File: src/rtl/uart_echo_pkg.sv
// rtl/uart_echo_pkg.sv - shared states and constants for the UART echo link tester
package uart_echo_pkg;

    typedef enum logic [2:0] {
        IDLE,
        FLUSH,
        SEND,
        WAIT,
        CHECK,
        NEXT,
        DONE
    } echo_state_t;

    localparam logic [7:0] ECHO_INC = 8'd1;
    localparam int         CNT_W    = 16;

    function automatic logic [7:0] expected_echo(input logic [7:0] sent);
        return sent + ECHO_INC;
    endfunction

endpackage

File: src/rtl/sat_counter.sv
// rtl/sat_counter.sv - up-counter with synchronous clear that sticks at all-ones
module sat_counter #(
    parameter int WIDTH = 16
) (
    input  logic             clk,
    input  logic             rst,
    input  logic             clr,
    input  logic             inc,
    output logic [WIDTH-1:0] count
);

    logic [WIDTH-1:0] r_count;

    always_ff @(posedge clk or posedge rst) begin
        if (rst) begin
            r_count <= '0;
        end else if (clr) begin
            r_count <= '0;
        end else if (inc && (r_count != '1)) begin
            r_count <= r_count + WIDTH'(1);
        end
    end

    assign count = r_count;

endmodule

File: src/rtl/uart_echo_tester.sv
// rtl/uart_echo_tester.sv - UART echo link initiator: sends bytes, checks echo == sent + 1
module uart_echo_tester
    import uart_echo_pkg::*;
#(
    parameter int         NUM_BYTES      = 256,
    parameter logic [7:0] START_BYTE     = 8'h00,
    parameter int         TIMEOUT_CYCLES = 1_000_000
) (
    input  logic             clk,
    input  logic             rst,
    input  logic             start,
    output logic [7:0]       w_data,
    output logic             wr_uart,
    input  logic             tx_full,
    input  logic [7:0]       r_data,
    output logic             rd_uart,
    input  logic             rx_empty,
    output logic             busy,
    output logic             done,
    output logic [CNT_W-1:0] ok_cnt,
    output logic [CNT_W-1:0] err_cnt,
    output logic [CNT_W-1:0] tmo_cnt,
    output logic [7:0]       last_rx
);

    localparam int               TMO_W    = (TIMEOUT_CYCLES > 1) ? $clog2(TIMEOUT_CYCLES) : 1;
    localparam logic [TMO_W-1:0] TMO_LAST = TMO_W'(TIMEOUT_CYCLES - 1);
    localparam logic [15:0]      IDX_LAST = 16'(NUM_BYTES - 1);

    echo_state_t      r_state;
    echo_state_t      w_next_state;
    logic [7:0]       r_cur;
    logic [15:0]      r_idx;
    logic [TMO_W-1:0] r_timer;
    logic             r_flush_hold;
    logic [7:0]       r_tx_byte;
    logic             r_wr_uart;
    logic             r_rd_uart;
    logic [7:0]       r_last_rx;
    logic             r_busy;
    logic             r_done;

    logic w_wr;
    logic w_rd;
    logic w_flush_hold;
    logic w_load_rx;
    logic w_clr;
    logic w_run_init;
    logic w_idx_step;
    logic w_timer_clr;
    logic w_timer_inc;
    logic w_ok_inc;
    logic w_err_inc;
    logic w_tmo_inc;

    always_ff @(posedge clk or posedge rst) begin
        if (rst) begin
            r_state <= IDLE;
        end else begin
            r_state <= w_next_state;
        end
    end

    always_comb begin
        w_next_state = r_state;
        w_wr         = 1'b0;
        w_rd         = 1'b0;
        w_flush_hold = 1'b0;
        w_load_rx    = 1'b0;
        w_clr        = 1'b0;
        w_run_init   = 1'b0;
        w_idx_step   = 1'b0;
        w_timer_clr  = 1'b0;
        w_timer_inc  = 1'b0;
        w_ok_inc     = 1'b0;
        w_err_inc    = 1'b0;
        w_tmo_inc    = 1'b0;
        case (r_state)
            IDLE: begin
                if (start) begin
                    w_clr        = 1'b1;
                    w_run_init   = 1'b1;
                    w_next_state = FLUSH;
                end
            end
            FLUSH: begin
                // After each pop skip one cycle so rx_empty reflects the popped FIFO.
                if (!r_flush_hold) begin
                    if (!rx_empty) begin
                        w_rd         = 1'b1;
                        w_flush_hold = 1'b1;
                    end else begin
                        w_next_state = SEND;
                    end
                end
            end
            SEND: begin
                if (!tx_full) begin
                    w_wr         = 1'b1;
                    w_timer_clr  = 1'b1;
                    w_next_state = WAIT;
                end
            end
            WAIT: begin
                if (!rx_empty) begin
                    w_next_state = CHECK;
                end else if (r_timer == TMO_LAST) begin
                    w_tmo_inc    = 1'b1;
                    w_next_state = NEXT;
                end else begin
                    w_timer_inc = 1'b1;
                end
            end
            CHECK: begin
                w_rd      = 1'b1;
                w_load_rx = 1'b1;
                if (r_data == expected_echo(r_cur)) begin
                    w_ok_inc = 1'b1;
                end else begin
                    w_err_inc = 1'b1;
                end
                w_next_state = NEXT;
            end
            NEXT: begin
                if (r_idx == IDX_LAST) begin
                    w_next_state = DONE;
                end else begin
                    w_idx_step   = 1'b1;
                    w_next_state = SEND;
                end
            end
            DONE: begin
                w_next_state = IDLE;
            end
            default: begin
                w_next_state = IDLE;
            end
        endcase
    end

    always_ff @(posedge clk or posedge rst) begin
        if (rst) begin
            r_cur        <= '0;
            r_idx        <= '0;
            r_timer      <= '0;
            r_flush_hold <= 1'b0;
            r_tx_byte    <= '0;
            r_wr_uart    <= 1'b0;
            r_rd_uart    <= 1'b0;
            r_last_rx    <= '0;
            r_busy       <= 1'b0;
            r_done       <= 1'b0;
        end else begin
            r_flush_hold <= w_flush_hold;
            r_wr_uart    <= w_wr;
            r_rd_uart    <= w_rd;
            r_busy       <= (w_next_state != IDLE);
            r_done       <= (w_next_state == DONE);
            if (w_run_init) begin
                r_cur <= START_BYTE;
                r_idx <= '0;
            end else if (w_idx_step) begin
                r_cur <= r_cur + 8'd1;
                r_idx <= r_idx + 16'd1;
            end
            if (w_timer_clr) begin
                r_timer <= '0;
            end else if (w_timer_inc) begin
                r_timer <= r_timer + TMO_W'(1);
            end
            if (w_wr) begin
                r_tx_byte <= r_cur;
            end
            if (w_load_rx) begin
                r_last_rx <= r_data;
            end
        end
    end

    sat_counter #(.WIDTH(CNT_W)) u_ok_cnt (
        .clk   (clk),
        .rst   (rst),
        .clr   (w_clr),
        .inc   (w_ok_inc),
        .count (ok_cnt)
    );

    sat_counter #(.WIDTH(CNT_W)) u_err_cnt (
        .clk   (clk),
        .rst   (rst),
        .clr   (w_clr),
        .inc   (w_err_inc),
        .count (err_cnt)
    );

    sat_counter #(.WIDTH(CNT_W)) u_tmo_cnt (
        .clk   (clk),
        .rst   (rst),
        .clr   (w_clr),
        .inc   (w_tmo_inc),
        .count (tmo_cnt)
    );

    assign w_data  = r_tx_byte;
    assign wr_uart = r_wr_uart;
    assign rd_uart = r_rd_uart;
    assign busy    = r_busy;
    assign done    = r_done;
    assign last_rx = r_last_rx;

endmodule

File: config.mk
export PLATFORM = ihp-sg13g2
export DESIGN_NAME = uart_echo_tester
export DESIGN_NICKNAME = d
export VERILOG_FILES = /design/src/rtl/uart_echo_pkg.sv /design/src/rtl/sat_counter.sv /design/src/rtl/uart_echo_tester.sv
export SDC_FILE = /design/constraint.sdc
export NUM_CORES = 1
export LEC_CHECK = 0
export ABC_AREA = 1
export ABC_CLOCK_PERIOD_IN_PS = 6450
export BUFFER_PORTS_ARGS = -buffer_cell sg13g2_buf_2
export CAP_MARGIN = 20
export CORE_AREA = 20 20 172 205
export CTS_CLUSTER_SIZE = 5
export DETAILED_ROUTE_END_ITERATION = 12
export DIE_AREA = 0 0 192 225
export SKIP_LAST_GASP = 1
export SLEW_MARGIN = 20
export SYNTH_ARGS = -nofsm -noshare
export SYNTH_HDL_FRONTEND = slang
export SYNTH_SLANG_ARGS = --single-unit
export TNS_END_PERCENT = 10
File: constraint.sdc
create_clock -name clk -period 6.45 [get_ports clk]
set_clock_uncertainty 0.15 [all_clocks]
set_input_delay 0.645 -clock clk [delete_from_list [all_inputs] [get_ports clk]]
set_output_delay 0.645 -clock clk [all_outputs]
set_load 0.05 [all_outputs]
# After elaboration in Yosys (flattened, before gate mapping)
# Index checks and enable logic that the tools add are counted.
word_totals:
  register_bits: 116
  out_inout_bits: 68
  elab_cells: 83
  inputBits: 13
op_classes:
  mux: 41
  addsub: 6
  n_reduce_logical: 10
  n_eq_ne: 12
ops:
  columns: ["operator", "count"]
  rows:
  - ["$mux 16", 8]
  - ["$add 16x1->16 const B", 4]
  - ["$ne 16x16->1 const B", 3]
  - ["$mux 20", 2]
  - ["$mux 3", 7]
  - ["$add 20x1->20 const B", 1]
  - ["$eq 20x20->1 const B", 1]
  - ["$mux 1", 20]
  - ["$pmux 3 s6", 1]
  - ["$eq 16x8->1 const B", 1]
  - ["$mux 8", 2]
  - ["$reduce_bool 2->1", 5]
  - ["$eq 3x3->1 const B", 3]
  - ["$add 8x1->8 const B", 1]
  - ["$eq 8x8->1", 1]
  - ["$eq 3x2->1 const B", 2]
  - ["$eq 3x1->1 const B", 1]
  - ["$logic_and 1x1->1", 3]
  - ["$logic_not 3->1", 1]
  - ["$reduce_bool 3->1", 1]
  - ["$pmux 1 s2", 1]

# Logic depth before layout (Yosys ltp)
# Gate-level depths: netlist of the first run.
depth:
  ltp_word: 7
  mapped_depth: 17
  depth_no_buf: 15

# By module
# From an unflattened synthesis of the first run, not the netlist that was laid out.
hier_totals:
  hier_cells: 763
  area_unflattened_um2: 11075.1
by_module_without_submodules:
  columns: ["mod", "area_each_um2", "instances", "seq_area_each_um2", "cells_per_inst"]
  rows:
  - ["uart_echo_tester", 6007.4, 1, 3331.2, 379]
  - ["sat_counter", 1689.2, 3, 783.8, 128]

# Worst setup path before layout of the first run
# OpenSTA, ideal clock, no wires.
synth_timing:
  kind: "flip-flop to flip-flop"
  startpoint: "reg u_err_cnt.r_count[0] (netlist: u_err_cnt.count[0])"
  endpoint: "reg u_err_cnt.r_count[10] (netlist: u_err_cnt.count[10])"
  setup_time_ps: 119
  period_less_slack_ps: 1977
  path_stages_with_launch: 14
  arrival_ps: 1708
  n_path_buf: 2
  t_required_ps: 6181
  setup_slack_ps: 4473
  cell_sequence: "dfrbpq_1 -> nand2_2 -> nor3_2 -> nand4_1 -> nor3_2 -> nand4_1 -> nor3_2 -> nand3_1 -> buf_4 -> nand2_2 -> nand2_2 -> buf_8 -> nand2_2 -> nand2_2"
synth_between:
  elab_chain_len: 3
  word_cells_on_any_way: 6
synth_rtl:
  columns: ["item", "line", "text"]
  rows:
  - ["from (decl)", "sat_counter.sv:12", "logic [WIDTH-1:0] r_count;"]
  - ["from (signal assigned)", "sat_counter.sv:20", "r_count <= r_count + WIDTH'(1);"]
  - ["$add 16x1->16 / $ne 16x16->1 (equally long branches)", "sat_counter.sv:20, sat_counter.sv:19", null]
  - ["$mux 16 / $logic_and 1x1->1 (equally long branches)", "sat_counter.sv:19", "end else if (inc && (r_count != '1)) begin"]
  - ["$mux 16 / $reduce_bool 2->1 (equally long branches)", null, null]
# Parallel ways exist; a longest one is shown, timed or not. The select of a mux whose other input is x is not followed.
# A chain may end at the register's enable or synchronous reset.

# Worst setup path in the final report of the first run
layout_timing:
  startpoint: "reg u_err_cnt.r_count[0] (netlist: u_err_cnt.count[0])"
  endpoint: "reg u_err_cnt.r_count[8] (netlist: u_err_cnt.count[8])"
# The elaborated chain is that of the path after synthesis.

==> out/qor.csv, run 1 <==
metric,value,unit
status,"complete, but fails checks",
violations,fanout limit,
synth_area_leader_cell,dfrbpq_1,
grt_use_total,0.0646,
grt_max_degree,17,
use_metal2,0.170,
nets,894,
ys_ff_latch,116,
cts_num_sinks,116,
hpwl,15100,µm
slew_viol_final,0,
drive_above_1_share,0.214,
synth_ff_type,dfrbpq_1,
yosysMostFrequentCell,dfrbpq_1,
cts_tree,done,
drt-initial-drc-count,181,
n_fill_cell,1620,
synth_warnings,1,
rsz0062_at_grt,no,
hold_violations,0,
antenna_found_initial,0,
io_buffers,80,
worst-path-buf-inv,1,
initial_core_util,0.405,
seq_area_frac_synth,0.510,
path_class,flop to flop,
critical-path-top-delay-family,simple AND/OR/NAND/NOR gates,
p_leak,960,nW
ioPinCount,81,
cp.required,6.55,ns
busiest_layer,Metal2,
worstMarginPinSlew,0.437,ns
path_cells,nand2_2 -> nor3_2 -> nand4_1 -> nor3_2 -> nand4_1 -> nor3_2 -> nand3_1 -> nand2_2 -> nand2_2 -> buf_1 -> nand2_2 -> nand2_2,
cp-start-kind,flop,
die_area,43200,µm²
whs,0.126,ns
post-route-period-util,0.366,
r2r-start,u_err_cnt.count[0]$_DFFE_PP0P_,
hold-path-endpoint,r_flush_hold$_DFF_PP0_,
die-height,225,µm
ff2ff_path_depth,12,
syn_inst,730,
grt_first_pass_wirelength,32600,µm
hold_depth,1,
min_path_type,flop to flop,
worstSkewPairLatency,0.37,ns
avgSynthCellArea,15.3,µm²
cts_hold_buf,0,
r2r_setup_slack,4.09,ns
r2r_end,u_err_cnt.count[8]$_DFFE_PP0P_,
vdd_drop_max,2.66,mV
syn-cell-area,11100,µm²
drc,0,
grt-ovfl-total,0,
synth_commonest_cells,"116 x dfrbpq_1, 96 x inv_1, 92 x nand2_1",
cts_resized,0,
ys_types,27,
dr.pass1.iters,4,
min-delay-start,r_flush_hold$_DFF_PP0_,
setup_viol,0,
grtUsagemetal3,0.0959,
taps,0,
postCtsSetupBuffers,0,
clk_pin_slew,0.02,ns
crit_slowest_cell,dfrbpq_1,
tns,0,ns
clock.fmax,0.424,GHz
grt_use_metal4,0,
min_period,2.36,ns
drv_fanout,1,
slew-limit-headroom,0.826,
worstSetupEndpointType,flop,
synth_area_leaders,"dfrbpq_1 51%, nand2_1 6.0%, nor2_1 5.5%, nand3_1 5.0%, nand2_2 4.9%",
final_antenna_net_count,0,
max_stage_delay,0.24,ns
vias_per_cell,5.68,
path_common_cell,nand2_2,
arrival,2.46,ns
syn_to_final_growth,20.4,%
insertedDiodeCount,0,
cts_buffers,49,
num_rows,48,
grt_pass1_vias,5252,
htreeDepth,5,
core,27500,µm²
synth_nets,743,
drv_cap,0,
drt-total-wl,20000,µm
via_count,5062,
routabilityCongestion,0.496,
die_w,192,µm
post_drt_wl_per_cell,22.5,µm
p_per_area,187,nW/µm²
yosys.area.top_type_share,0.510,
clock-root-buffer,buf_8,
cp_max_fo,8,
clockBufferDepth,3,
[cells in the final DEF, fill, tap and decap left out, drive strengths merged]
cell type / n
a21oi: 26
and2: 4
and3: 3
buf: 176
dfrbpq: 116
inv: 108
mux2: 7
nand2: 142
nand2b: 1
nand3: 61
nand3b: 1
nand4: 28
nor2: 87
nor2b: 12
nor3: 66
nor4: 7
o21ai: 19
or2: 1
xnor2: 20
xor2: 6
[worst register-to-register path, delay by kind of cell (launching register included)]
family,cells,stage delay (ns)
buffers and inverters,1,0.20
flip-flops,1,0.24
AND/OR/NAND/NOR,11,1.66
[kinds of logic (layout without fill, tap and decap cells)]
logic type      count (synthesis)  after routing  share of synthesized area
simple gates                  413            413                      0.329
xor+xnor                       26             26                     0.0339
mux                             7              7                     0.0114
buf+inv                       123            284                     0.0791
flops                         116            116                      0.510
compound gates                 45             45                     0.0366
[routing by layer]
| layer | wire length [µm] | vias up |
|---|---|---|
| Metal1 | - | 2782 |
| Metal2 | 11400 | 2217 |
| Metal3 | 8210 | 63 |
| Metal4 | 356 | 0 |
| Metal5 | 0 | - |
[sequential cells by signal, summed over array words and instances, names as in the netlist]
name and cells:
w_data 8, last_rx 8, u_err_cnt.count 16, done 1, u_tmo_cnt.count 16, r_state 3
r_cur 8, r_timer 20, u_ok_cnt.count 16, r_flush_hold 1, wr_uart 1, rd_uart 1
r_idx 16, busy 1
[cell type report]
type / count / area, µm² / share of cell area
clock buffer: 49 / 1500 / 0.112
timing repair buffer: 127 / 1070 / 0.0795
sequential: 116 / 5680 / 0.423
clock inverter: 12 / 65.3 / 0.00487
multi-input combinational: 491 / 4580 / 0.341
inverter: 96 / 523 / 0.0389
[worst max path at each step]
stage	startpoint	end	slack, ns	depth (start not counted)
4_1_cts	u_err_cnt.count[1]$_DFFE_PP0P_	u_err_cnt.count[7]$_DFFE_PP0P_	4.08	12
3_5_place_dp	u_err_cnt.count[0]$_DFFE_PP0P_	u_err_cnt.count[6]$_DFFE_PP0P_	4.08	12
3_3_place_gp	u_err_cnt.count[1]$_DFFE_PP0P_	u_err_cnt.count[7]$_DFFE_PP0P_	4.09	12
5_1_grt	u_err_cnt.count[1]$_DFFE_PP0P_	u_err_cnt.count[8]$_DFFE_PP0P_	3.84	12
2_1_floorplan	rst	busy$_DFF_PP0_	3.46	1
6_report	u_err_cnt.count[0]$_DFFE_PP0P_	u_err_cnt.count[8]$_DFFE_PP0P_	4.09	12
[power breakdown]
group          internal [mW]  switching, mW  total (mW)
logic                  0.102          0.257       0.359
clock network          0.739          0.287        1.03
registers               1.09         0.0350        1.13
[metrics by stage]
| step | std cells | setup slack [ns] | cell area [µm²] | power, mW | utilization |
|---|---|---|---|---|---|
| 2_1_floorplan | 730 | 3.46 | 11100 | 1.41 | - |
| 3_3_place_gp | 830 | 4.09 | 11900 | 1.50 | 0.431 |
| 3_5_place_dp | 830 | 4.08 | 11900 | 1.50 | 0.431 |
| 4_1_cts | 891 | 4.08 | 13400 | 2.53 | 0.488 |
| 5_1_grt | 891 | 3.84 | 13400 | 2.61 | 0.488 |
| 6_report | 891 | 4.09 | 13400 | 2.51 | 0.488 |
Note: power is estimated with default switching activity, not from simulation.
==> inputs of run 2 (changes only) <==
Settings changed: ABC_CLOCK_PERIOD_IN_PS 6450 to 2300.
Clock period 6.45 ns to 2.3 ns, I/O delays scaled along.
==> run 2 against run 1 <==
The flow still finishes with violations (fanout limit). Critical path depth decreased by 1. Via count is 3.1% higher. Register-to-register slack worse by 3.8 ns. Flip-flop and latch count stayed put. Largest cell class unchanged.
==> out/qor.csv, run 2 (synthesized netlist as in run 1, its figures left out) <==
metric,value,unit
cp_max_fo,7,
p_leak,940,nW
routabilityCongestion,0.492,
via_count,5219,
hold_violations,0,
clock.fmax,0.487,GHz
taps,0,
grt_pass1_vias,5283,
ioPinCount,81,
cp-start-kind,flop,
p_per_area,517,nW/µm²
whs,0.0388,ns
grt_max_degree,17,
drt-initial-drc-count,170,
min_period,2.05,ns
largest_register_ffs,20,
post_drt_wl_per_cell,22.8,µm
place_area,12000,µm²
cp.required,2.40,ns
min_path_type,primary input to flop,
num_rows,48,
drc,0,
grt_first_pass_wirelength,33700,µm
worstSkewPairLatency,0.37,ns
clockBufferDepth,3,
dp.cells,842,
drt-total-wl,20900,µm
slew-limit-headroom,0.857,
r2r-start,r_cur[0]$_DFFE_PP0P_,
initial_core_util,0.405,
n_fill_cell,1646,
vias_per_cell,5.71,
final_antenna_net_count,0,
mostFrequentLayoutCells,"116 x dfrbpq_1, 107 x inv_1, 92 x nand2_1",
arrival,2.15,ns
insertedDiodeCount,0,
cts_tree,done,
multi_input_area,4580,µm²
worstSetupStartpoint,r_cur[0]$_DFFE_PP0P_,
clk_pin_slew,0.02,ns
slew_viol_final,0,
die-height,225,µm
cts_buffers,49,
violations,fanout limit,
path_class,flop to flop,
syn_to_final_growth,22.9,%
vdd_drop_max,9.26,mV
io_buffers,80,
largest_register,r_timer,
r2r_setup_slack,0.25,ns
drv_cap,0,
antenna_found_initial,0,
post-route-period-util,0.892,
cts_num_sinks,116,
drive_above_1_share,0.216,
hpwl,15800,µm
die_w,192,µm
rsz0062_at_grt,no,
final_cell_area,13700,µm²
layoutNonFillerInstCount,914,
tns,0,ns
grt_use_total,0.0669,
worstMarginPinSlew,0.358,ns
drv_fanout,1,
core,27500,µm²
grt-ovfl-total,0,
ff2ff_path_depth,11,
htreeDepth,5,
worstSetupEndpoint,u_ok_cnt.count[6]$_DFFE_PP0P_,
worstSetupEndpointType,flop,
die_area,43200,µm²
nets,917,
setup_viol,0,
clock-root-buffer,buf_8,
dr.pass1.iters,4,
layout_commonest_cell,dfrbpq_1,
register_area,5680,µm²
status,"complete, but fails checks",
r2r_end,u_ok_cnt.count[6]$_DFFE_PP0P_,
cts_resized,0,
## run 2: cell types whose count changed in the layout (fill, tap and decap cells not counted)
cell	previous run	this run
dlygate4sd3_1	0	10
buf_4	0	1
buf_1	47	55
inv_1	108	107
inv_2	0	1
buf_2	80	84
## run 2: layout make-up
type / instances / share of cell area
flip-flops and latches: 116 / 0.415
clock buffers: 49 / 0.110
multi-input cells: 491 / 0.335
inverters: 96 / 0.0383
repair buffers: 150 / 0.0977
clock inverters: 12 / 0.00477
## run 2: repair_timing
item / 4_1_cts / 5_1_grt
hold buffers: 10 / 0
setup buffers: 0 / 1
hold endpoints to repair: 13 / 0
endpoints found under the setup margin: 0 / 4
## run 2: how the worst min path moves through the flow
stage / startpoint / endpoint / slack [ns] / cells after the start
6_report: start / r_state[0]$_DFF_PP0_ / 0.04 / 4
5_1_grt: tx_full / w_data[0]$_DFFE_PP0P_ / 0.04 / 3
4_1_cts: start / r_state[0]$_DFF_PP0_ / 0.02 / 4
3_5_place_dp: r_idx[6]$_DFFE_PP0P_ / r_idx[6]$_DFFE_PP0P_ / 0.13 / 1
3_3_place_gp: r_flush_hold$_DFF_PP0_ / r_flush_hold$_DFF_PP0_ / 0.12 / 1
2_1_floorplan: r_flush_hold$_DFF_PP0_ / r_flush_hold$_DFF_PP0_ / 0.1 / 1
## run 2: power by group
part           total, mW  internal, mW  switching, mW
logic               1.04         0.307          0.734
registers           3.16          3.06         0.0938
clock network       2.88          2.07          0.808
## run 2: routing by layer
| layer | track usage | routed length (µm) | up-vias |
|---|---|---|---|
| Metal1 | - | - | 2826 |
| Metal2 | 0.175 | 11800 | 2345 |
| Metal3 | 0.100 | 8730 | 48 |
| Metal4 | 0 | 277 | 0 |
| Metal5 | 0 | 0 | - |
## run 2: metrics by stage
stage	util	total power, mW	worst slack (ns)
2_1_floorplan	-	3.96	0.323
3_3_place_gp	0.435	4.21	0.220
3_5_place_dp	0.435	4.22	0.181
4_1_cts	0.497	7.13	0.149
5_1_grt	0.498	7.35	0.0345
6_report	0.498	7.08	0.248
## run 2: worst max-delay path, stage by stage (launching register included)
cell and delay, ns:
dfrbpq_1 0.25, nand3_1 0.18, nor2_2 0.13, nand4_1 0.17, xnor2_1 0.17, xnor2_1 0.15, nor3_2 0.25, nand2_2 0.17
nand2_2 0.05, buf_2 0.15, nand2_2 0.07, nand2_2 0.03
==> inputs of run 3 (changes only) <==
Settings changed: BUFFER_PORTS_ARGS -buffer_cell sg13g2_buf_2 to not set, DONT_BUFFER_PORTS set to 1, MAX_ROUTING_LAYER set to Metal4, SKIP_LAST_GASP 1 to not set.
==> run 3 against run 2 <==
The run still ends with fanout limit unresolved. Critical path type unchanged. Flip-flop and latch count unchanged. Die area unchanged. Wire length grew 0.71%. Non-clock buffer count shrank 39. Combinational power is 36% lower. Critical endpoint is now u_ok_cnt.count[13]$_DFFE_PP0P_. Maximum frequency is 4.0% lower. Power down 1.3%. Core utilization fell by 1.5 points. Register-to-register slack got worse by 0.09 ns. First-iteration DRC count is 11% higher.
==> out/qor.csv, run 3 (synthesized netlist as in run 1, its figures left out) <==
metric,value,unit
post_drt_wl_per_cell,24.0,µm
layoutNonFillerInstCount,875,
vdd_drop_max,12.2,mV
p_per_area,526,nW/µm²
ioPinCount,81,
grt-ovfl-total,0,
min_period,2.14,ns
nets,878,
mostFrequentLayoutCells,"115 x dfrbpq_1, 107 x inv_1, 94 x buf_1",
antenna_found_initial,0,
hpwl,15600,µm
clock-root-buffer,buf_8,
io_buffers,0,
die-height,225,µm
path_cells,nand2_2 -> nor3_2 -> nand4_1 -> nor3_2 -> nand4_1 -> buf_2 -> nor3_2 -> nand3_1 -> nand2_2 -> nand2_2 -> buf_2 -> nand2_1 -> nand2_1,
insertedDiodeCount,0,
clk_pin_slew,0.02,ns
cp-start-kind,flop,
drt-total-wl,21000,µm
violations,fanout limit,
via_count,5114,
htreeDepth,5,
cts_buffers,49,
drive_above_1_share,0.135,
worstSetupEndpointType,flop,
drt-initial-drc-count,188,
drc,0,
max_stage_delay,0.23,ns
dr.pass1.iters,4,
num_rows,48,
grt_pass1_vias,5232,
p_leak,970,nW
vias_per_cell,5.84,
die_area,43200,µm²
wl_metal2,12000,µm
final_util,0.483,
path_class,flop to flop,
critical-path-top-delay-family,simple AND/OR/NAND/NOR gates,
setup_viol,0,
cts_num_sinks,116,
clockBufferDepth,3,
whs,0.0474,ns
taps,0,
layout_commonest_cell,dfrbpq_1,
largest_register,r_timer,
rsz0062_at_grt,yes,
power,6.99,mW
crit_slowest_cell,nand4_1,
largest_register_ffs,20,
grt_max_degree,17,
worstMarginPinSlew,0.374,ns
min_path_type,primary input to flop,
dp.cells,791,
metal4_length,325,µm
clock.fmax,0.468,GHz
cp.required,2.40,ns
drv_fanout,1,
syn_to_final_growth,19.2,%
dr_wl_metal3,8690,µm
worstSkewPairLatency,0.37,ns
arrival,2.23,ns
worst-path-buf-inv,2,
cts_tree,done,
slew-limit-headroom,0.851,
grt_use_total,0.0917,
grt_first_pass_wirelength,33400,µm
final_antenna_net_count,0,
core,27500,µm²
cp_max_fo,8,
status,"complete, but fails checks",
drv_cap,0,
die_w,192,µm
post-route-period-util,0.929,
slew_viol_final,0,
routabilityCongestion,0.616,
hold_violations,0,
initial_core_util,0.405,
run 3: worst paths after layout:
| kind | start | endpoint | slack [ns] | cells past startpoint |
|---|---|---|---|---|
| max reg2reg | u_ok_cnt.count[0]$_DFFE_PP0P_ | u_ok_cnt.count[13]$_DFFE_PP0P_ | 0.16 | 13 |
| min reg2reg | r_idx[6]$_DFFE_PP0P_ | r_idx[6]$_DFFE_PP0P_ | 0.13 | 1 |
| max in group asynchronous | rst | w_data[3]$_DFFE_PP0P_ | 1.05 | 5 |
| max | u_ok_cnt.count[0]$_DFFE_PP0P_ | u_ok_cnt.count[13]$_DFFE_PP0P_ | 0.16 | 13 |
| min in group asynchronous | rst | r_flush_hold$_DFF_PP0_ | 0.33 | 2 |
| min | start | r_idx[13]$_DFFE_PP0P_ | 0.05 | 3 |
run 3: cell type report:
cell class | count | area [µm²]
multi-input combinational | 491 | 4580
sequential | 116 | 5680
inverter | 96 | 524
clock buffer | 49 | 1500
timing repair buffer | 111 | 924
fill | 1608 | 14200
clock inverter | 12 | 65.3
run 3: layer usage:
| metal | global-route usage | vias up | part of all wire |
|---|---|---|---|
| Metal2 | 0.171 | 2306 | 0.57 |
| Metal1 | - | 2753 | - |
| Metal3 | 0.100 | 55 | 0.41 |
| Metal4 | 0.00123 | 0 | 0.015 |
| Metal5 | - | - | 0 |
run 3: report_power, final:
| group | internal (mW) | switching (mW) |
|---|---|---|
| Clock | 2.07 | 0.818 |
| Combinational | 0.224 | 0.444 |
| Sequential | 3.07 | 0.361 |
| Total | 5.36 | 1.62 |
run 3: metrics by stage:
step	instance area [µm²]	worst slack [ns]	setup TNS [ns]
floorplan	11100	0.323	0
global placement	11400	0.194	0
detailed placement	11400	0.0479	0
CTS	13200	0.0487	0
global route	13300	-0.0145	-0.0350
finish	13300	0.162	0
run 3: worst register-to-register path: cells and delay by family, from the launching register on:
kind                   cells  stage delay (ns)
flip-flops                 1             0.19
buffers and inverters      2             0.29
AND/OR/NAND/NOR           11             1.40
run 3: timing repair:
| action | 4_1_cts | 5_1_grt |
|---|---|---|
| hold endpoints to repair | 19 | 0 |
| setup buffers | 0 | 11 |
| resized for setup | 0 | 1 |
| hold buffers | 12 | 0 |
| setup endpoints to repair | 0 | 29 |
